This design was run with modified .lib files in place of the original ASAP7 PDK's. Gate delays, capacitances and power were changed (see the excerpt below), so these are not the results of the original ASAP7. The PDK's .lef, .gds and wire RC files are unchanged.

## src/rtl/serial_link_pkg.sv

```systemverilog
// Shared types and elaboration helpers for the byte-serial <-> word bridge.
package serial_link_pkg;

    typedef enum logic [1:0] {
        TX_IDLE,
        TX_LOAD,
        TX_SHIFT
    } tx_state_e;

    function automatic int unsigned beats(input int unsigned word_w, input int unsigned bus_w);
        return word_w / bus_w;
    endfunction

    function automatic bit is_pow2(input int unsigned n);
        return (n != 0) && ((n & (n - 1)) == 0);
    endfunction

endpackage

```

## src/rtl/serial_word_bridge_sync_fifo.sv

```systemverilog
// Synchronous FIFO with first-word fall-through head; a pop frees a slot for a same-cycle push.
module sync_fifo #(
    parameter int unsigned W     = 8,
    parameter int unsigned DEPTH = 4
) (
    input  logic         i_clk,
    input  logic         i_rst,
    input  logic         i_push,
    input  logic [W-1:0] i_data,
    input  logic         i_pop,
    output logic         o_full,
    output logic         o_empty,
    output logic [W-1:0] o_head
);
    localparam int unsigned AW = $clog2(DEPTH);

    logic [W-1:0]  r_mem [DEPTH];
    logic [AW-1:0] r_wr_ptr;
    logic [AW-1:0] r_rd_ptr;
    logic [AW:0]   r_count;
    logic          w_do_push;
    logic          w_do_pop;

    assign o_full    = (r_count == (AW + 1)'(DEPTH));
    assign o_empty   = (r_count == '0);
    assign w_do_pop  = i_pop && !o_empty;
    assign w_do_push = i_push && (!o_full || w_do_pop);
    // Empty FIFO presents zero so the head is defined straight out of reset.
    assign o_head    = o_empty ? '0 : r_mem[r_rd_ptr];

    always_ff @(posedge i_clk) begin
        if (w_do_push) begin
            r_mem[r_wr_ptr] <= i_data;
        end
    end

    always_ff @(posedge i_clk or posedge i_rst) begin
        if (i_rst) begin
            r_wr_ptr <= '0;
            r_rd_ptr <= '0;
            r_count  <= '0;
        end else begin
            if (w_do_push) begin
                r_wr_ptr <= r_wr_ptr + AW'(1);
            end
            if (w_do_pop) begin
                r_rd_ptr <= r_rd_ptr + AW'(1);
            end
            if (w_do_push && !w_do_pop) begin
                r_count <= r_count + (AW + 1)'(1);
            end else if (!w_do_push && w_do_pop) begin
                r_count <= r_count - (AW + 1)'(1);
            end
        end
    end

endmodule

```

## src/rtl/serial_word_bridge.sv

```systemverilog
// Byte-serial <-> word bridge: RX beat assembler into a FIFO, TX FIFO drained by a serialiser FSM.
module serial_word_bridge
    import serial_link_pkg::*;
#(
    parameter int unsigned WORD_W    = 16,
    parameter int unsigned BUS_W     = 8,
    parameter int unsigned RX_DEPTH  = 4,
    parameter int unsigned TX_DEPTH  = 4,
    parameter bit          MSB_FIRST = 1'b0
) (
    input  logic              clk,
    input  logic              rst,
    input  logic [BUS_W-1:0]  in_bus,
    input  logic              ard_data_ready,
    output logic              data_in_ready,
    output logic [BUS_W-1:0]  out_bus,
    output logic              data_out_ready,
    input  logic              ard_receive_ready,
    output logic              shift_done,
    output logic [WORD_W-1:0] rx_word,
    output logic              rx_valid,
    input  logic              rx_pop,
    input  logic [WORD_W-1:0] tx_word,
    input  logic              tx_push,
    output logic              tx_full,
    output logic              err_overflow,
    output logic              err_underflow
);
    localparam int unsigned BEATS = beats(WORD_W, BUS_W);
    localparam int unsigned CW    = (BEATS > 1) ? $clog2(BEATS) : 1;
    localparam logic [CW-1:0] LAST = CW'(BEATS - 1);

    if ((WORD_W % BUS_W) != 0 || !is_pow2(RX_DEPTH) || !is_pow2(TX_DEPTH) ||
        RX_DEPTH < 2 || TX_DEPTH < 2) begin : g_bad_params
        $error("serial_word_bridge: illegal WORD_W/BUS_W/depth parameters");
    end

    logic [CW-1:0]     r_rx_cnt;
    logic [WORD_W-1:0] r_rx_shift;
    logic [WORD_W-1:0] w_rx_word;
    logic [CW-1:0]     w_rx_slot;
    logic              w_rx_last;
    logic              w_rx_accept;
    logic              w_rx_full;
    logic              w_rx_empty;

    tx_state_e         r_state;
    tx_state_e         w_state_d;
    logic [WORD_W-1:0] r_tx_shift;
    logic [CW-1:0]     r_tx_cnt;
    logic [CW-1:0]     w_tx_slot;
    logic [WORD_W-1:0] w_tx_head;
    logic              w_tx_empty;
    logic              w_tx_full;
    logic              w_tx_pop;
    logic              w_tx_accept;
    logic              r_shift_done;
    logic              r_err_overflow;
    logic              r_err_underflow;

    // Only the last beat of a word needs FIFO space, so earlier beats are never stalled.
    assign w_rx_last     = (r_rx_cnt == LAST);
    assign data_in_ready = !(w_rx_last && w_rx_full);
    assign w_rx_accept   = ard_data_ready && data_in_ready;
    assign w_rx_slot     = MSB_FIRST ? (LAST - r_rx_cnt) : r_rx_cnt;

    always_comb begin
        w_rx_word = r_rx_shift;
        w_rx_word[w_rx_slot * BUS_W +: BUS_W] = in_bus;
    end

    always_ff @(posedge clk or posedge rst) begin
        if (rst) begin
            r_rx_cnt   <= '0;
            r_rx_shift <= '0;
        end else if (w_rx_accept) begin
            r_rx_shift <= w_rx_word;
            r_rx_cnt   <= w_rx_last ? '0 : r_rx_cnt + CW'(1);
        end
    end

    sync_fifo #(
        .W     (WORD_W),
        .DEPTH (RX_DEPTH)
    ) u_rx_fifo (
        .i_clk   (clk),
        .i_rst   (rst),
        .i_push  (w_rx_accept && w_rx_last),
        .i_data  (w_rx_word),
        .i_pop   (rx_pop),
        .o_full  (w_rx_full),
        .o_empty (w_rx_empty),
        .o_head  (rx_word)
    );

    assign rx_valid = !w_rx_empty;

    sync_fifo #(
        .W     (WORD_W),
        .DEPTH (TX_DEPTH)
    ) u_tx_fifo (
        .i_clk   (clk),
        .i_rst   (rst),
        .i_push  (tx_push),
        .i_data  (tx_word),
        .i_pop   (w_tx_pop),
        .o_full  (w_tx_full),
        .o_empty (w_tx_empty),
        .o_head  (w_tx_head)
    );

    assign tx_full = w_tx_full;

    always_comb begin
        w_state_d   = r_state;
        w_tx_pop    = 1'b0;
        w_tx_accept = 1'b0;
        unique case (r_state)
            TX_IDLE: begin
                if (!w_tx_empty) begin
                    w_state_d = TX_LOAD;
                end
            end
            TX_LOAD: begin
                w_tx_pop  = 1'b1;
                w_state_d = TX_SHIFT;
            end
            TX_SHIFT: begin
                w_tx_accept = ard_receive_ready;
                if (ard_receive_ready && r_tx_cnt == LAST) begin
                    w_state_d = w_tx_empty ? TX_IDLE : TX_LOAD;
                end
            end
            default: w_state_d = TX_IDLE;
        endcase
    end

    always_ff @(posedge clk or posedge rst) begin
        if (rst) begin
            r_state      <= TX_IDLE;
            r_tx_shift   <= '0;
            r_tx_cnt     <= '0;
            r_shift_done <= 1'b0;
        end else begin
            r_state      <= w_state_d;
            r_shift_done <= w_tx_accept && (r_tx_cnt == LAST);
            if (w_tx_pop) begin
                r_tx_shift <= w_tx_head;
                r_tx_cnt   <= '0;
            end else if (w_tx_accept && r_tx_cnt != LAST) begin
                r_tx_cnt <= r_tx_cnt + CW'(1);
            end
        end
    end

    assign w_tx_slot      = MSB_FIRST ? (LAST - r_tx_cnt) : r_tx_cnt;
    assign data_out_ready = (r_state == TX_SHIFT);
    assign out_bus        = data_out_ready ? r_tx_shift[w_tx_slot * BUS_W +: BUS_W] : '0;
    assign shift_done     = r_shift_done;

    // A push coinciding with the FSM pop is accepted by the FIFO, so it is not an overflow.
    always_ff @(posedge clk or posedge rst) begin
        if (rst) begin
            r_err_overflow  <= 1'b0;
            r_err_underflow <= 1'b0;
        end else begin
            if (tx_push && w_tx_full && !w_tx_pop) begin
                r_err_overflow <= 1'b1;
            end
            if (rx_pop && w_rx_empty) begin
                r_err_underflow <= 1'b1;
            end
        end
    end

    assign err_overflow  = r_err_overflow;
    assign err_underflow = r_err_underflow;

endmodule

```

## config.mk

```make
export PLATFORM = asap7
export DESIGN_NAME = serial_word_bridge
export DESIGN_NICKNAME = d
export VERILOG_FILES = /design/src/rtl/serial_link_pkg.sv /design/src/rtl/serial_word_bridge_sync_fifo.sv /design/src/rtl/serial_word_bridge.sv
export SDC_FILE = /design/constraint.sdc
export NUM_CORES = 1
export LEC_CHECK = 0
export BUFFER_PORTS_ARGS = -buffer_cell BUFx2_ASAP7_75t_R
export CAP_MARGIN = 10
export CELL_PAD_IN_SITES_DETAIL_PLACEMENT = 0
export CELL_PAD_IN_SITES_GLOBAL_PLACEMENT = 1
export CORE_UTILIZATION = 36
export CORNER = WC
export CTS_CLUSTER_SIZE = 12
export DETAILED_ROUTE_END_ITERATION = 10
export PLACE_DENSITY_LB_ADDON = 0.1
export SLEW_MARGIN = 20
export SYNTH_ARGS = -nofsm -noshare
export SYNTH_HDL_FRONTEND = slang
export SYNTH_SLANG_ARGS = --single-unit
export WC_NLDM_LIB_FILES = /design/modified/asap7sc7p5t_AO_RVT_SS_nldm_211120.lib /design/modified/asap7sc7p5t_INVBUF_RVT_SS_nldm_220122.lib /design/modified/asap7sc7p5t_OA_RVT_SS_nldm_211120.lib /design/modified/asap7sc7p5t_SIMPLE_RVT_SS_nldm_211120.lib /design/modified/asap7sc7p5t_SEQ_RVT_SS_nldm_220123.lib
```

## constraint.sdc

```tcl
# times in ps, capacitances in fF
create_clock -name clk -period 700 [get_ports clk]
set_clock_uncertainty 20 [all_clocks]
set_input_delay 140 -clock clk [delete_from_list [all_inputs] [get_ports clk]]
set_output_delay 140 -clock clk [all_outputs]
set_load 0.5 [all_outputs]
```

## asap7_excerpts/config.mk

```make
# Excerpt of asap7/config.mk
# A value set with ?= is a default, which the design's own settings replace.
export DONT_USE_CELLS          = *x1p*_ASAP7* *xp*_ASAP7*
export DONT_USE_CELLS          += SDF* ICG*
export IO_PLACER_H             ?= M4
export IO_PLACER_V             ?= M5
export MIN_ROUTING_LAYER       ?= M2
export MIN_CLK_ROUTING_LAYER   ?= M4
export MAX_ROUTING_LAYER       ?= M7
```

## asap7_excerpts/tech.lef

```lef
# Excerpt of asap7/lef/asap7_tech_1x_201209.lef
LAYER M1
  TYPE ROUTING ;
  DIRECTION VERTICAL ;
  PITCH 0.036 ;
  WIDTH 0.018 ;
END M1
LAYER M2
  TYPE ROUTING ;
  DIRECTION HORIZONTAL ;
  WIDTH 0.018 ;
  PITCH 0.045 0.036 ;
END M2
LAYER M3
  TYPE ROUTING ;
  DIRECTION VERTICAL ;
  PITCH 0.036 ;
  WIDTH 0.018 ;
END M3
LAYER M4
  TYPE ROUTING ;
  DIRECTION HORIZONTAL ;
  PITCH 0.048 ;
  WIDTH 0.024 ;
END M4
LAYER M5
  TYPE ROUTING ;
  DIRECTION VERTICAL ;
  PITCH 0.048 ;
  WIDTH 0.024 ;
END M5
LAYER M6
  TYPE ROUTING ;
  DIRECTION HORIZONTAL ;
  PITCH 0.064 ;
  WIDTH 0.032 ;
END M6
LAYER M7
  TYPE ROUTING ;
  DIRECTION VERTICAL ;
  PITCH 0.064 ;
  WIDTH 0.032 ;
  TYPE ROUTING ;
  DIRECTION VERTICAL ;
END M7
# Excerpt of asap7/lef/asap7sc7p5t_28_R_1x_220121a.lef
SITE asap7sc7p5t
  CLASS CORE ;
  SIZE 0.054 BY 0.270 ;
END asap7sc7p5t
```

## asap7_excerpts/setRC.tcl

```tcl
# Excerpt of asap7/setRC.tcl
# kohm/um and fF/um, for estimates until the routed wires are extracted.
set_layer_rc -layer M2 -resistance 4.62311E-02 -capacitance 1.84542E-01
set_layer_rc -layer M3 -resistance 3.63251E-02 -capacitance 1.53955E-01
set_layer_rc -layer M4 -resistance 2.03083E-02 -capacitance 1.89434E-01
set_layer_rc -layer M5 -resistance 1.93005E-02 -capacitance 1.71593E-01
set_layer_rc -layer M6 -resistance 1.18619E-02 -capacitance 1.76146E-01
set_layer_rc -layer M7 -resistance 1.25311E-02 -capacitance 1.47030E-01
set_wire_rc -signal -resistance 3.23151E-02 -capacitance 1.73323E-01
set_wire_rc -clock -resistance 5.13971E-02 -capacitance 1.44549E-01
```

## asap7_excerpts/modified/cells.lib

```liberty
/* modified .lib: these are not the original PDK's values */
/* An excerpt, not the whole library; the values are the modified ones that the flow read. Cells:
   for some kinds of gate, the type with the most instances after synthesis of run 1. Some cells of
   the worst setup path after synthesis of run 1 are included. Some of that path's arcs have their
   delay table, with only the index points near the path's slews and loads. Of an arc's conditions,
   only those that set its delay on the path are kept. The other tables are samples, cut to their
   first index points. Units and nominal conditions, the same in each file, are given once. Other
   cells, attributes and tables are omitted. */
/* /design/modified/asap7sc7p5t_AO_RVT_SS_nldm_211120.lib (modified) */
library (asap7sc7p5t_AO_RVT_SS_nldm_211120) {
  delay_model : table_lookup;
  capacitive_load_unit (1,ff);
  leakage_power_unit : "1pW";
  time_unit : "1ps";
  voltage_unit : "1V";
  input_threshold_pct_fall : 50;
  input_threshold_pct_rise : 50;
  nom_voltage : 0.63;
  output_threshold_pct_fall : 50;
  output_threshold_pct_rise : 50;
  slew_lower_threshold_pct_fall : 10;
  slew_lower_threshold_pct_rise : 10;
  slew_upper_threshold_pct_fall : 90;
  slew_upper_threshold_pct_rise : 90;
  lu_table_template (delay_template_7x7_x1) {
    variable_1 : input_net_transition;
    variable_2 : total_output_net_capacitance;
  }
  cell (AO21x1_ASAP7_75t_R) {
    area : 0.08748;
    leakage_power () {
      value : 1132.85;
    }
    pin (Y) {
      direction : output;
      function : "(A1 * A2) + (B)";
      max_capacitance : 46.08;
      timing () {
        related_pin : "A1";
        timing_sense : positive_unate;
        timing_type : combinational;
        cell_rise (delay_template_7x7_x1) {
          index_1 ("5, 10");
          index_2 ("0.72, 1.44");
          values ( \
            "27.7194, 33.6178", \
            "29.1378, 35.0398" \
          );
        }
      }
    }
    pin (A1) {
      direction : input;
      capacitance : 0.463055;
    }
    pin (A2) {
      direction : input;
      capacitance : 0.475427;
    }
    pin (B) {
      direction : input;
      capacitance : 0.476227;
    }
  }
}
/* /design/modified/asap7sc7p5t_INVBUF_RVT_SS_nldm_220122.lib (modified) */
library (asap7sc7p5t_INVBUF_RVT_SS_nldm_211120) {
  lu_table_template (delay_template_7x7_x1) {
    variable_1 : input_net_transition;
    variable_2 : total_output_net_capacitance;
  }
  cell (BUFx2_ASAP7_75t_R) {
    area : 0.0729;
    leakage_power () {
      value : 1338.99;
    }
    pin (Y) {
      direction : output;
      function : "A";
      max_capacitance : 92.16;
      timing () {
        related_pin : "A";
        timing_sense : positive_unate;
        timing_type : combinational;
        cell_rise (delay_template_7x7_x1) {
          index_1 ("80, 160");
          index_2 ("2.88, 5.76, 11.52");
          values ( \
            "74.3178, 88.2414, 114.848", \
            "94.7237, 108.753, 135.521" \
          );
        }
      }
    }
    pin (A) {
      direction : input;
      capacitance : 0.622995;
    }
  }
  cell (INVx1_ASAP7_75t_R) {
    area : 0.04374;
    leakage_power () {
      value : 586.941;
    }
    pin (Y) {
      direction : output;
      function : "!A";
      max_capacitance : 46.08;
      timing () {
        related_pin : "A";
        timing_sense : negative_unate;
        timing_type : combinational;
        cell_rise (delay_template_7x7_x1) {
          index_1 ("80, 160");
          index_2 ("5.76, 11.52");
          values ( \
            "110.745, 168.497", \
            "151.067, 216.417" \
          );
        }
      }
    }
    pin (A) {
      direction : input;
      capacitance : 0.630855;
    }
  }
}
/* /design/modified/asap7sc7p5t_OA_RVT_SS_nldm_211120.lib (modified) */
library (asap7sc7p5t_OA_RVT_SS_nldm_211120) {
  lu_table_template (delay_template_7x7_x1) {
    variable_1 : input_net_transition;
    variable_2 : total_output_net_capacitance;
  }
  power_lut_template (power_template_7x7_x1) {
    variable_1 : input_transition_time;
    variable_2 : total_output_net_capacitance;
  }
  cell (OA211x2_ASAP7_75t_R) {
    area : 0.11664;
    pin (Y) {
      direction : output;
      function : "(A1 * B * C) + (A2 * B * C)";
      max_capacitance : 92.16;
      timing () {
        related_pin : "C";
        timing_sense : positive_unate;
        timing_type : combinational;
        when : "(A1 * A2 * B)";
        cell_fall (delay_template_7x7_x1) {
          index_1 ("20, 40");
          index_2 ("1.44, 2.88");
          values ( \
            "54.8328, 60.5586", \
            "61.5875, 67.2812" \
          );
        }
      }
    }
    pin (A1) {
      direction : input;
      capacitance : 0.434417;
    }
    pin (A2) {
      direction : input;
      capacitance : 0.462147;
    }
    pin (B) {
      direction : input;
      capacitance : 0.350344;
    }
    pin (C) {
      direction : input;
      capacitance : 0.36015;
    }
  }
  cell (OA21x2_ASAP7_75t_R) {
    area : 0.10206;
    leakage_power () {
      value : 1172.97;
    }
    pin (Y) {
      direction : output;
      function : "(A1 * B) + (A2 * B)";
      max_capacitance : 92.16;
      internal_power () {
        related_pin : "B";
        when : "(!A1 * A2)";
        rise_power (power_template_7x7_x1) {
          index_1 ("5, 10");
          index_2 ("1.44, 2.88");
          values ( \
            "0.166561, 0.173878", \
            "0.164231, 0.17129" \
          );
        }
      }
    }
    pin (A1) {
      direction : input;
      capacitance : 0.492485;
    }
    pin (A2) {
      direction : input;
      capacitance : 0.521207;
    }
    pin (B) {
      direction : input;
      capacitance : 0.510344;
    }
  }
}
/* /design/modified/asap7sc7p5t_SIMPLE_RVT_SS_nldm_211120.lib (modified) */
library (asap7sc7p5t_SIMPLE_RVT_SS_nldm_211120) {
  lu_table_template (delay_template_7x7_x1) {
    variable_1 : input_net_transition;
    variable_2 : total_output_net_capacitance;
  }
  power_lut_template (power_template_7x7_x1) {
    variable_1 : input_transition_time;
    variable_2 : total_output_net_capacitance;
  }
  cell (AND3x1_ASAP7_75t_R) {
    area : 0.08748;
    leakage_power () {
      value : 889.602;
    }
    pin (Y) {
      direction : output;
      function : "(A * B * C)";
      max_capacitance : 46.08;
      timing () {
        related_pin : "A";
        timing_sense : positive_unate;
        timing_type : combinational;
        cell_rise (delay_template_7x7_x1) {
          index_1 ("5, 10");
          index_2 ("0.72, 1.44");
          values ( \
            "29.774, 35.1903", \
            "30.8978, 36.2822" \
          );
        }
      }
    }
    pin (A) {
      direction : input;
      capacitance : 0.488315;
    }
    pin (B) {
      direction : input;
      capacitance : 0.454908;
    }
    pin (C) {
      direction : input;
      capacitance : 0.454205;
    }
  }
  cell (NAND2x1_ASAP7_75t_R) {
    area : 0.08748;
    leakage_power () {
      value : 458.955;
    }
    pin (Y) {
      direction : output;
      function : "(!A) + (!B)";
      max_capacitance : 46.08;
      timing () {
        related_pin : "A";
        timing_sense : negative_unate;
        timing_type : combinational;
        cell_fall (delay_template_7x7_x1) {
          index_1 ("40, 80, 160");
          index_2 ("0.72, 1.44, 2.88");
          values ( \
            "25.8401, 31.6256, 41.8901", \
            "32.8892, 40.5317, 53.1304", \
            "40.706, 51.6589, 68.6884" \
          );
        }
      }
      internal_power () {
        related_pin : "B";
        rise_power (power_template_7x7_x1) {
          index_1 ("5, 10, 20");
          index_2 ("0.72, 1.44");
          values ( \
            "0.191994, 0.197999", \
            "0.184109, 0.191628", \
            "0.177986, 0.182042" \
          );
        }
      }
    }
    pin (A) {
      direction : input;
      capacitance : 0.878654;
    }
    pin (B) {
      direction : input;
      capacitance : 0.878222;
    }
  }
  cell (NOR2x1_ASAP7_75t_R) {
    area : 0.08748;
    leakage_power () {
      value : 568.063;
    }
    pin (Y) {
      direction : output;
      function : "(!A * !B)";
      max_capacitance : 46.08;
      timing () {
        related_pin : "A";
        timing_sense : negative_unate;
        timing_type : combinational;
        cell_rise (delay_template_7x7_x1) {
          index_1 ("5, 10, 20");
          index_2 ("0.72, 1.44");
          values ( \
            "16.8731, 22.4997", \
            "18.8479, 24.5163", \
            "22.2667, 27.9774" \
          );
        }
      }
    }
    pin (A) {
      direction : input;
      capacitance : 1.21286;
    }
    pin (B) {
      direction : input;
      capacitance : 1.23279;
    }
  }
  cell (OR3x1_ASAP7_75t_R) {
    area : 0.08748;
    leakage_power () {
      value : 913.322;
    }
    pin (Y) {
      direction : output;
      function : "(A) + (B) + (C)";
      max_capacitance : 46.08;
      timing () {
        related_pin : "A";
        timing_sense : positive_unate;
        timing_type : combinational;
        cell_rise (delay_template_7x7_x1) {
          index_1 ("5, 10, 20");
          index_2 ("0.72, 1.44, 2.88");
          values ( \
            "27.3361, 34.2613, 47.5315", \
            "29.8143, 36.7736, 50.1063", \
            "34.7565, 41.6788, 54.86" \
          );
        }
      }
    }
    pin (A) {
      direction : input;
      capacitance : 0.653523;
    }
    pin (B) {
      direction : input;
      capacitance : 0.607975;
    }
    pin (C) {
      direction : input;
      capacitance : 0.608595;
    }
  }
  cell (TIEHIx1_ASAP7_75t_R) {
    area : 0.04374;
    leakage_power () {
      value : 0.677112;
    }
    pin (H) {
      direction : output;
      function : "1";
    }
  }
  cell (XNOR2x2_ASAP7_75t_R) {
    area : 0.16038;
    leakage_power () {
      value : 1836.78;
    }
    pin (Y) {
      direction : output;
      function : "(A * B) + (!A * !B)";
      max_capacitance : 92.16;
      timing () {
        related_pin : "A";
        timing_sense : positive_unate;
        timing_type : combinational;
        when : "B";
        cell_rise (delay_template_7x7_x1) {
          index_1 ("5, 10");
          index_2 ("1.44, 2.88, 5.76");
          values ( \
            "54.1395, 64.131, 81.3945", \
            "56.3863, 66.3813, 83.6465" \
          );
        }
      }
    }
    pin (A) {
      direction : input;
      capacitance : 1.09165;
    }
    pin (B) {
      direction : input;
      capacitance : 1.03914;
    }
  }
}
/* /design/modified/asap7sc7p5t_SEQ_RVT_SS_nldm_220123.lib (modified) */
library (asap7sc7p5t_SEQ_RVT_SS_nldm_220123) {
  lu_table_template (delay_template_7x7) {
    variable_1 : input_net_transition;
    variable_2 : total_output_net_capacitance;
  }
  power_lut_template (passive_power_template_7x1) {
    variable_1 : input_transition_time;
  }
  cell (DFFASRHQNx1_ASAP7_75t_R) {
    area : 0.37908;
    pin (QN) {
      direction : output;
      function : "IQN";
      max_capacitance : 46.08;
      timing () {
        related_pin : "CLK";
        timing_sense : non_unate;
        timing_type : rising_edge;
        cell_fall (delay_template_7x7) {
          index_1 ("5, 10");
          index_2 ("1.44, 2.88, 5.76, 11.52");
          values ( \
            "132.754, 153.763, 184.177, 232.523", \
            "135.496, 156.51, 186.903, 235.302" \
          );
        }
      }
    }
    pin (CLK) {
      direction : input;
      capacitance : 0.438322;
    }
    pin (D) {
      direction : input;
      capacitance : 0.533089;
    }
    pin (RESETN) {
      direction : input;
      capacitance : 0.711065;
    }
    pin (SETN) {
      direction : input;
      capacitance : 1.03667;
    }
    ff (IQN,IQNN) {
      clear : "!SETN";
      clocked_on : "CLK";
      next_state : "!D";
      preset : "!RESETN";
    }
  }
  cell (DFFHQNx1_ASAP7_75t_R) {
    area : 0.2916;
    leakage_power () {
      value : 2077.84;
    }
    pin (QN) {
      direction : output;
      function : "IQN";
      max_capacitance : 46.08;
    }
    pin (CLK) {
      direction : input;
      capacitance : 0.451104;
      internal_power () {
        when : "(!D * !QN)";
        fall_power (passive_power_template_7x1) {
          index_1 ("5, 10");
          values ( \
            "0.676953, 0.673798" \
          );
        }
      }
    }
    pin (D) {
      direction : input;
      capacitance : 0.529973;
    }
    ff (IQN,IQNN) {
      clocked_on : "CLK";
      next_state : "!D";
    }
  }
}
```

# results with the modified .lib
## The excerpt's cells in the synthesized netlist of run 1

Cells by type:

| cell | number | area (um^2) |
|---|---|---|
| INVx1 | 159 | 6.955 |
| OA21x2 | 137 | 13.982 |
| DFFHQNx1 | 128 | 37.325 |
| NAND2x1 | 117 | 10.235 |
| AO21x1 | 104 | 9.098 |
| OA211x2 | 76 | 8.865 |
| BUFx2 | 66 | 4.811 |
| AND3x1 | 56 | 4.899 |
| DFFASRHQNx1 | 53 | 20.091 |
| OR3x1 | 40 | 3.499 |
| NOR2x1 | 6 | 0.525 |
| XNOR2x2 | 5 | 0.802 |
| TIEHIx1 | 1 | 0.044 |
| types not in the excerpt (17) | 62 | 7.232 |
| all cells | 1,010 | 128.362 |

## Cell delays on the worst setup path before layout of run 1

Ideal clock, no wire load.

| start of the path | value |
|---|---|
| path kind | flip-flop to output port |
| clock arrival at the launching flip-flop | 0.0 ps |

Arc by arc:

| cell | timing arc | transitions | input slew (ps) | fanout | output load (fF) | cell delay (ps) |
|---|---|---|---|---|---|---|
| DFFASRHQNx1 | CLK->QN | rise->fall | 0.0 | 4 | 2.89 | 151.1 |
| INVx1 | A->Y | fall->rise | 89.1 | 7 | 5.89 | 116.7 |
| BUFx2 | A->Y | rise->rise | 156.7 | 10 | 4.70 | 102.7 |
| NAND2x1 | A->Y | rise->fall | 60.9 | 1 | 0.35 | 26.1 |
| OA211x2 | C->Y | fall->fall | 27.8 | 1 | 0.62 | 54.2 |
| BUFx2 | A->Y | fall->fall | 18.5 | 1 | 0.50 | 41.7 |

| at the end point | value |
|---|---|
| data arrival time | 492.6 ps |
| required time | 540.0 ps |
| setup slack | 47.4 ps |

# results with the modified .lib
==> results of run 1 <==
[kinds of logic (layout without fill, tap and decap cells)]
family	after synthesis	count (layout)	synth area share (%)
AOI/OAI and AO/OA	353	353	28.43
and+or+nand+nor	236	236	16.20
buffers and inverters	232	374	9.734
DFF	181	181	44.73
xor gates and xnor gates	7	7	0.8746
other	1	53	0.03408
[how the worst max path moves through the flow]
| stage | endpoint |
|---|---|
| finish | rx_word[6] |
| global route | rx_word[6] |
| CTS | rx_word[11] |
| detailed placement | u_tx_fifo.r_mem[1][11] |
| global placement | u_tx_fifo.r_mem[3][10] |
| floorplan | out_bus[6] |
[cell usage after synthesis, types with 2 or more instances]
cell / number
OR3x1: 40
AND2x2: 10
OA21x2: 137
DFFHQNx1: 128
BUFx2: 66
BUFx6f: 2
OAI21x1: 12
AOI21x1: 18
AND3x1: 56
INVx1: 159
AO22x1: 2
NAND2x1: 117
OR4x1: 2
NOR2x1: 6
BUFx3: 3
AO21x1: 104
XOR2x2: 2
DFFASRHQNx1: 53
AND4x1: 3
OA211x2: 76
XNOR2x2: 5
[what timing repair did]
| item | 4_1_cts | 5_1_grt |
|---|---|---|
| gates resized for setup | 46 | 16 |
| setup buffers | 18 | 3 |
| endpoints found under the hold margin | 148 | 26 |
| pin swaps | 17 | 1 |
| hold buffers | 38 | 10 |
| gates cloned | 2 | 4 |
| setup endpoints to repair | 28 | 28 |
[critical path: stages, from the launching register on]
cell         delay (ps)
DFFASRHQNx1         142
BUFx6f               67
BUFx6f               69
NAND2x1              27
OA211x2              52
OA21x2               33
BUFx2                39
[metal layers]
layer	vias up	routed length, µm
M7	-	0
M6	0	0
M5	0	50
M4	47	107
M3	216	1469
M2	5143	1255
M1	3659	-
[layout by cell type, fill, tap and decap left out, types with 16 or more instances in the layout]
cell         instances
AND3x1              56
DFFHQNx1           128
OA21x2             137
NAND2x1            110
TIEHIx1             53
DFFASRHQNx1         53
OR3x1               40
BUFx3               26
BUFx2              134
OA211x2             76
BUFx6f              16
AO21x1             104
AOI21x1             18
INVx1              156
BUFx10              16
[power by group]
| part | switching (mW) | total (mW) | internal [mW] |
|---|---|---|---|
| Combinational | 0.302 | 0.858 | 0.556 |
| Clock | 0.0990 | 0.331 | 0.232 |
| Sequential | 0.0596 | 0.714 | 0.654 |
| Total | 0.460 | 1.90 | 1.44 |
[registers in the layout, summed over array words and instances (netlist names)]
name and flops:
u_tx_fifo.r_rd_ptr 2, r_rx_cnt 1, err_underflow 1, r_rx_shift 16, u_rx_fifo.r_rd_ptr 2, err_overflow 1
u_rx_fifo.r_wr_ptr 2, u_tx_fifo.r_mem 64, r_state 2, u_rx_fifo.r_mem 64, r_tx_cnt 1, r_tx_shift 16
u_rx_fifo.r_count 3, shift_done 1, u_tx_fifo.r_count 3, u_tx_fifo.r_wr_ptr 2
[layout make-up]
type	count	area, µm²
fill	1905	199.9
clock buffer	23	4.986
tap	138	4.024
inverter	160	7.100
sequential	181	57.42
clock inverter	9	0.7436
tie	53	2.318
multi-input combinational	596	58.87
timing repair buffer	182	15.76
==> impl_metrics.json, run 1 <==
{
  "drive_gt1_share_pct": 38.04,
  "synth_cell_types": 30,
  "r2r-start": "u_tx_fifo.r_count[0]",
  "cts_buffers": 17,
  "cts.sink_count": 181,
  "pre_cts_ws_ps": 51.59,
  "p_leak_nw": 1046,
  "setup_ws_ps": -103.6,
  "die_area_um2": 436.1,
  "ys_seq_elements": 181,
  "cts_tree": "done",
  "criticalPathCategory": "reg2out",
  "hold_end": "u_tx_fifo.r_mem[0][10]",
  "start_util_pct": 36.56,
  "hold_path_depth": 4,
  "layout.nets": 1221,
  "period_share_pct": 114.8,
  "num_rows": 69,
  "finalSetupTns_ps": -2158,
  "crit_arrival_ps": 644,
  "grt_pass1_vias": 8173,
  "drt_iter0_markers": 219,
  "grt_pass1_wl_mm": 4.370,
  "finalPower_mw": 1.903,
  "grt_util_m2_pct": 18.29,
  "synth_top_area_cell": "DFFHQNx1",
  "rsz0062_at_grt": "yes",
  "slew_violations": 0,
  "die_x_um": 20.88,
  "m4_usage_pct": 1.685,
  "grt_use_m3_pct": 16.72,
  "cp_max_fo": 16,
  "io_pins": 61,
  "slew-limit-headroom_pct": 27.80,
  "utilization_pct": 43.07,
  "final_hold_viol_count": 0,
  "grt.busiest_layer": "M2",
  "htreeDepth": 4,
  "whs_ps": 12.19,
  "ys_warn_count": 1,
  "cts_buffer_depth": 2,
  "syn_area_per_cell_um2": 0.1271,
  "r2r_cells": 7,
  "dr_total_vias": 9065,
  "layout_min_cycle_time_ps": 803.6,
  "fin_cells": 1342,
  "grt_max_degree": 67,
  "port_buffers": 60,
  "vias_per_cell": 6.755,
  "drt_wl_total_mm": 2.882,
  "placed_area_um2": 137.0,
  "maxCapViolations": 0,
  "synthTopCellsByArea": "DFFHQNx1 (29%), DFFASRHQNx1 (16%), OA21x2 (11%)",
  "first_pass_iters": 3,
  "crit_path_start": "u_rx_fifo.r_rd_ptr[0]",
  "clk_latency_ps": 209,
  "area_growth_pct": 17.81,
  "cp.required_ps": 540,
  "grt.total_usage_pct": 7.939,
  "dp.cells": 1229,
  "wl_per_cell_um": 2.148,
  "critPathLaunchType": "flip-flop",
  "ys.flop_type": "DFFHQNx1",
  "status": "finished, violations left",
  "violations": "setup timing",
  "core-area_um2": 351.1,
  "max_freq_ghz": 1.244,
  "syn-cell-area_um2": 128.4,
  "cts.clk_slew.worst_paths_ps": 42,
  "hold_path_class": "in2reg",
  "ys_async_sr_fraction_pct": 29.28,
  "ir_drop_mv": 3.384,
  "setup_viol": 26,
  "clockRootBuffer": "BUFx4",
  "synth_top_area_share_pct": 29.08,
  "reg2reg_to": "u_tx_fifo.r_mem[1][14]",
  "tightest_slew_ps": 231.0,
  "gp_congestion": 0.5405,
  "place_hpwl_mm": 1.884,
  "drc": 0,
  "diodes": 0,
  "r2r_slack_ps": 34,
  "end_kind": "primary output",
  "die-height_um": 20.88,
  "pwr_density_cell_nw_per_um2": 12590,
  "hp-start": "tx_word[10]",
  "antenna_left": 0,
  "ys_seq_area_share_pct": 44.73,
  "synth_cells": 1010,
  "overflow": 0,
  "fin_area_um2": 151.2
}
Power figures use the tool's default switching activity.
==> run 2: changes to the inputs <==
--- a/config.mk
+++ b/config.mk
@@ -9,11 +9,13 @@
 export CAP_MARGIN = 10
 export CELL_PAD_IN_SITES_DETAIL_PLACEMENT = 0
 export CELL_PAD_IN_SITES_GLOBAL_PLACEMENT = 1
-export CORE_UTILIZATION = 36
+export CORE_ASPECT_RATIO = 0.7
+export CORE_UTILIZATION = 49
 export CORNER = WC
 export CTS_CLUSTER_SIZE = 12
 export DETAILED_ROUTE_END_ITERATION = 10
 export PLACE_DENSITY_LB_ADDON = 0.1
+export SETUP_SLACK_MARGIN = 40.0
 export SLEW_MARGIN = 20
 export SYNTH_ARGS = -nofsm -noshare
 export SYNTH_HDL_FRONTEND = slang
# results with the modified .lib
==> impl_metrics.json, run 2 (synthesis results as in run 1) <==
{
  "grt_pass1_wl_mm": 4.362,
  "finalSetupTns_ps": -2235,
  "setup_viol": 26,
  "cts.sink_count": 181,
  "die_area_um2": 331.7,
  "violations": "setup timing",
  "layout_min_cycle_time_ps": 801.2,
  "utilization_pct": 59.36,
  "io_pins": 61,
  "htreeDepth": 4,
  "slew_violations": 0,
  "start_util_pct": 50.33,
  "criticalPathCategory": "reg2out",
  "num_rows": 49,
  "fin_cells": 1298,
  "critPathSlowestCell": "DFFASRHQNx1",
  "final_cell_mix": "INVx1 (154), OA21x2 (137), DFFHQNx1 (128)",
  "critPathLaunchType": "flip-flop",
  "die_x_um": 21.35,
  "slew-limit-headroom_pct": 24.85,
  "cp.required_ps": 540,
  "clockRootBuffer": "BUFx4",
  "cp_max_fo": 9,
  "whs_ps": 13.87,
  "cts_tree": "done",
  "first_pass_iters": 3,
  "overflow": 0,
  "layout.nets": 1217,
  "grt_max_degree": 67,
  "power.switching_mw": 0.4729,
  "fin_area_um2": 151.4,
  "pwr_density_cell_nw_per_um2": 12840,
  "end_kind": "primary output",
  "port_buffers": 60,
  "setup_ws_ps": -101.2,
  "drc": 0,
  "period_share_pct": 114.5,
  "maxCapViolations": 0,
  "grt.total_usage_pct": 10.52,
  "worstPathCellList": "BUFx6f -> BUFx16f -> NAND2x1 -> OA211x2 -> OA21x2 -> BUFx2",
  "swShare_pct": 24.32,
  "p_int_mw": 1.470,
  "tightest_slew_ps": 240.5,
  "p_leak_nw": 1066,
  "finalPower_mw": 1.944,
  "pwr-share-clk_pct": 18.0,
  "vias_per_cell": 7.317,
  "drive_gt1_share_pct": 38.50,
  "antenna_left": 0,
  "cts.clk_slew.worst_paths_ps": 41,
  "gp_congestion": 0.5433,
  "largestRegisters": "u_rx_fifo.r_mem x64, u_tx_fifo.r_mem x64",
  "clk_latency_ps": 210,
  "slowest_delay_ps": 151,
  "hold_path_class": "in2reg",
  "core-area_um2": 255.0,
  "pre_cts_ws_ps": 26.39,
  "cts_buffers": 17,
  "layout_commonest_cell": "INVx1",
  "diodes": 0,
  "grt_pass1_vias": 8141,
  "p_seq_share_pct": 36.8,
  "place_hpwl_mm": 1.822,
  "wl_per_cell_um": 2.255,
  "area_growth_pct": 17.94,
  "ir_drop_mv": 3.933,
  "dp.cells": 1177,
  "drt_iter0_markers": 180,
  "placed_area_um2": 135.3,
  "dr_total_vias": 9498,
  "crit_arrival_ps": 641,
  "final_hold_viol_count": 0,
  "cts_buffer_depth": 2,
  "combPwrFrac_pct": 45.2,
  "max_freq_ghz": 1.248,
  "status": "finished, violations left",
  "drt_wl_total_mm": 2.927,
  "die-height_um": 15.54,
  "rsz0062_at_grt": "yes"
}
-- run 2: cell types whose count changed in the layout (fill, tap and decap cells not counted), sizes merged --
cell     change
BUF          -3
INV          -3
CKINVDC      +2
-- run 2: power by group through the flow --
stage | Sequential, mW | Clock [mW] | Combinational (mW)
finish | 0.716 | 0.349 | 0.879
global route | 0.723 | 0.360 | 0.913
CTS | 0.716 | 0.351 | 0.831
detailed placement | 0.737 | 0 | 0.755
global placement | 0.736 | 0 | 0.751
floorplan | 0.731 | 0 | 0.654
-- run 2: layout make-up --
type,instances,area [µm²]
Clock buffer,24,5.249
Clock inverter,8,1.166
Fill cell,1474,103.7
Inverter,160,7.130
Multi-Input combinational cell,596,59.18
Sequential cell,181,57.42
Tap cell,98,2.858
Tie cell,53,2.318
Timing Repair Buffer,178,16.07
-- run 2: final timing paths --
kind,startpoint,endpoint,slack (ps),cells after the start
max,u_rx_fifo.r_rd_ptr[0],rx_word[6],-101,6
min,tx_word[8],u_tx_fifo.r_mem[1][8],14,4
max reg2reg,u_rx_fifo.r_count[2],u_rx_fifo.r_mem[1][1],32,6
min reg2reg,u_rx_fifo.r_mem[2][6],u_rx_fifo.r_mem[2][6],95,1
max in group asynchronous,rst,r_tx_shift[10],401,5
min in group asynchronous,rst,r_rx_shift[6],23,4
-- run 2: metal layers --
metal | vias to the layer above | track usage [%] | wire length, µm
M7 | - | 0 | 0
M6 | 0 | 0 | 0
M5 | 0 | 2.282 | 51
M4 | 54 | 3.016 | 332
M3 | 554 | 17.03 | 1200
M2 | 5239 | 29.75 | 1344
M1 | 3651 | - | -
-- run 2: worst max-delay path: cells and delay by family (launching register included) --
kind,cells,cell delay (ps)
AOI/OAI and AO/OA,2,74
and+or+nand+nor,1,28
buffers and inverters,3,176
DFF,1,151
-- run 2: repair_timing --
item	CTS	global route
setup endpoints to repair	60	101
gates resized for setup	51	36
endpoints found under the hold margin	151	22
pin swaps	10	18
setup buffers	17	10
gates cloned	5	2
hold buffers	35	13
==> run 3: changes to the inputs <==
--- a/config.mk
+++ b/config.mk
@@ -5,6 +5,7 @@
 export SDC_FILE = /design/constraint.sdc
 export NUM_CORES = 1
 export LEC_CHECK = 0
+export ABC_AREA = 1
 export BUFFER_PORTS_ARGS = -buffer_cell BUFx2_ASAP7_75t_R
 export CAP_MARGIN = 10
 export CELL_PAD_IN_SITES_DETAIL_PLACEMENT = 0
# results with the modified .lib
==> impl_metrics.json, run 3 <==
{
  "drt_wl_total_mm": 2.631,
  "r2r-start": "r_rx_cnt",
  "grt.total_usage_pct": 9.180,
  "maxCapViolations": 0,
  "pwr_density_cell_nw_per_um2": 12850,
  "ys_top_cells_by_count": "AO21x1 (141), NAND2x1 (138), INVx1 (137), DFFHQNx1 (128), OA21x2 (115)",
  "vias_per_cell": 7.053,
  "layout_commonest_cell": "AO21x1",
  "ys.flop_type": "DFFHQNx1",
  "first_pass_iters": 3,
  "path_buf_inv": 4,
  "antenna_left": 0,
  "core-area_um2": 263.2,
  "slew-limit-headroom_pct": 22.61,
  "critPathSlowestCell": "DFFASRHQNx1",
  "synth_top_area_cell": "DFFHQNx1",
  "ys_async_sr_fraction_pct": 29.28,
  "io_pins": 61,
  "final_cell_mix": "AO21x1 (140), NAND2x1 (138), INVx1 (130)",
  "ir_drop_mv": 3.473,
  "htreeDepth": 4,
  "cts_buffer_depth": 2,
  "final_hold_viol_count": 0,
  "layout.nets": 1163,
  "overflow": 0,
  "num_rows": 50,
  "cts.sink_count": 181,
  "area_growth_pct": 11.74,
  "slew_violations": 0,
  "cts.clk_slew.worst_paths_ps": 39,
  "syn-cell-area_um2": 130.7,
  "ys_seq_elements": 181,
  "utilization_pct": 55.51,
  "tightest_slew_ps": 247.6,
  "ys_warn_count": 1,
  "synthTopCellsByArea": "DFFHQNx1 (29%), DFFASRHQNx1 (15%), AO21x1 (9.4%)",
  "gp_congestion": 0.5450,
  "start_util_pct": 49.67,
  "end_kind": "primary output",
  "diodes": 0,
  "setup.worst_path.end": "rx_word[13]",
  "cp_num_cells": 6,
  "drive_gt1_share_pct": 29.69,
  "cts_tree": "done",
  "cp_max_fo": 19,
  "critPathLaunchType": "flip-flop",
  "synth_top_area_share_pct": 28.55,
  "clk_latency_ps": 209,
  "criticalPathCategory": "reg2out",
  "cts_buffers": 17,
  "largestRegisters": "u_rx_fifo.r_mem x64, u_tx_fifo.r_mem x64",
  "syn_area_per_cell_um2": 0.1319,
  "drc": 0,
  "pre_cts_ws_ps": 64.83,
  "violations": "setup timing",
  "dr_total_vias": 8781,
  "worstPathCellList": "BUFx6f -> INVx3 -> BUFx6f -> AO21x1 -> AOI21x1 -> BUFx2",
  "die_x_um": 21.52,
  "crit_path_start": "u_rx_fifo.r_rd_ptr[1]",
  "grt_max_degree": 66,
  "r2r_slack_ps": 55,
  "status": "finished, violations left",
  "drt_iter0_markers": 190,
  "wl_per_cell_um": 2.113,
  "die_area_um2": 337.1,
  "rsz0062_at_grt": "yes",
  "cpMostUsedCell": "BUFx6f",
  "grt_pass1_vias": 7627,
  "setup_viol": 25,
  "place_hpwl_mm": 1.595,
  "slowest_delay_ps": 150,
  "hold_path_depth": 4,
  "ys_seq_area_share_pct": 43.92,
  "hold_path_class": "in2reg",
  "p_leak_nw": 988.2,
  "reg2reg_to": "u_rx_fifo.r_wr_ptr[1]",
  "grt_pass1_wl_mm": 3.885,
  "period_share_pct": 113.3,
  "die-height_um": 15.67,
  "port_buffers": 60,
  "crit_family": "buffers and inverters",
  "max_freq_ghz": 1.261,
  "r2r_cells": 6,
  "cp.required_ps": 540,
  "clockRootBuffer": "BUFx4",
  "synth_cell_types": 31,
  "synth_cells": 991,
  "crit_arrival_ps": 633,
  "layout_min_cycle_time_ps": 793.0,
  "setup_ws_ps": -92.99,
  "yosysMostFrequentCell": "AO21x1"
}
run 3: cell count changes after synthesis, sizes merged, moves of 16 or more:
cell,before,now
OA211,76,1
OAI21,12,67
AND3,56,14
OR3,40,0
AO21,104,141
NOR2,6,40
NAND2,117,141
OA21,137,115
INV,160,139
OAI22,0,16
run 3: timing repair:
item                       CTS  global route
gates resized for setup     59            14
hold buffers                41             3
cloned                       5             5
hold endpoints to repair   111             5
pin swaps                    2             6
setup endpoints to repair   28            80
setup buffers               13             3
run 3: cell type report:
type	instances	area (µm²)
multi-input cells	593	59.02
tie cells	53	2.318
clock buffers	26	4.724
fillers	1482	117.1
flip-flops and latches	181	57.42
repair buffers	147	12.67
well taps	100	2.916
repair inverters	1	0.1021
clock inverters	5	0.4228
inverters	139	6.488
run 3: logic make-up after synthesis:
kind of cell	Yosys count	share of synthesized area (%)
AO/OA/AOI/OAI	369	28.86
XOR/XNOR	8	0.9815
buffers and inverters	221	11.78
flip-flops	181	43.92
other	1	0.03346
AND/OR/NAND/NOR	211	14.42
run 3: how the worst min path moves through the flow:
stage | slack (ps) | from | endpoint
2_1_floorplan | 80 | u_tx_fifo.r_mem[0][10] | u_tx_fifo.r_mem[0][10]
3_3_place_gp | 83 | u_tx_fifo.r_mem[1][14] | u_tx_fifo.r_mem[1][14]
3_5_place_dp | 84 | u_tx_fifo.r_mem[0][12] | u_tx_fifo.r_mem[0][12]
4_1_cts | 0.3 | tx_word[10] | u_tx_fifo.r_mem[1][10]
5_1_grt | 2 | in_bus[5] | r_rx_shift[13]
6_report | 7 | in_bus[5] | r_rx_shift[13]
run 3: stage by stage:
step	power (mW)	instance area, µm²	hold WS [ps]	cells	setup TNS (ps)
after detailed placement	1.515	133.5	83.66	1144	0
after global routing	1.933	146.1	1.658	1245	-2635
after floorplan	1.454	133.0	80.12	1043	0
final	1.877	146.1	7.439	1245	-1871
after global placement	1.512	133.5	82.91	1144	0
after CTS	1.867	144.9	0.2888	1234	-2072
run 3: worst register-to-register path, delay by kind of cell, from the launching register on:
kind	cells	stage delay, ps
XOR/XNOR	1	81
buffers and inverters	2	108
flip-flops	1	210
AND/OR/NAND/NOR	3	174
run 3: layer usage:
| layer | routed length, µm | share of wire, % | global-route usage, % |
|---|---|---|---|
| M7 | 0 | 0 | 0 |
| M6 | 0 | 0 | 0 |
| M5 | 56 | 2.1 | 2.373 |
| M4 | 272 | 10 | 2.771 |
| M3 | 1049 | 40 | 14.59 |
| M2 | 1252 | 48 | 25.86 |
run 3: power by group:
group / switching [mW] / internal [mW]
clock network: 0.0913 / 0.214
registers: 0.0664 / 0.671
logic: 0.325 / 0.508
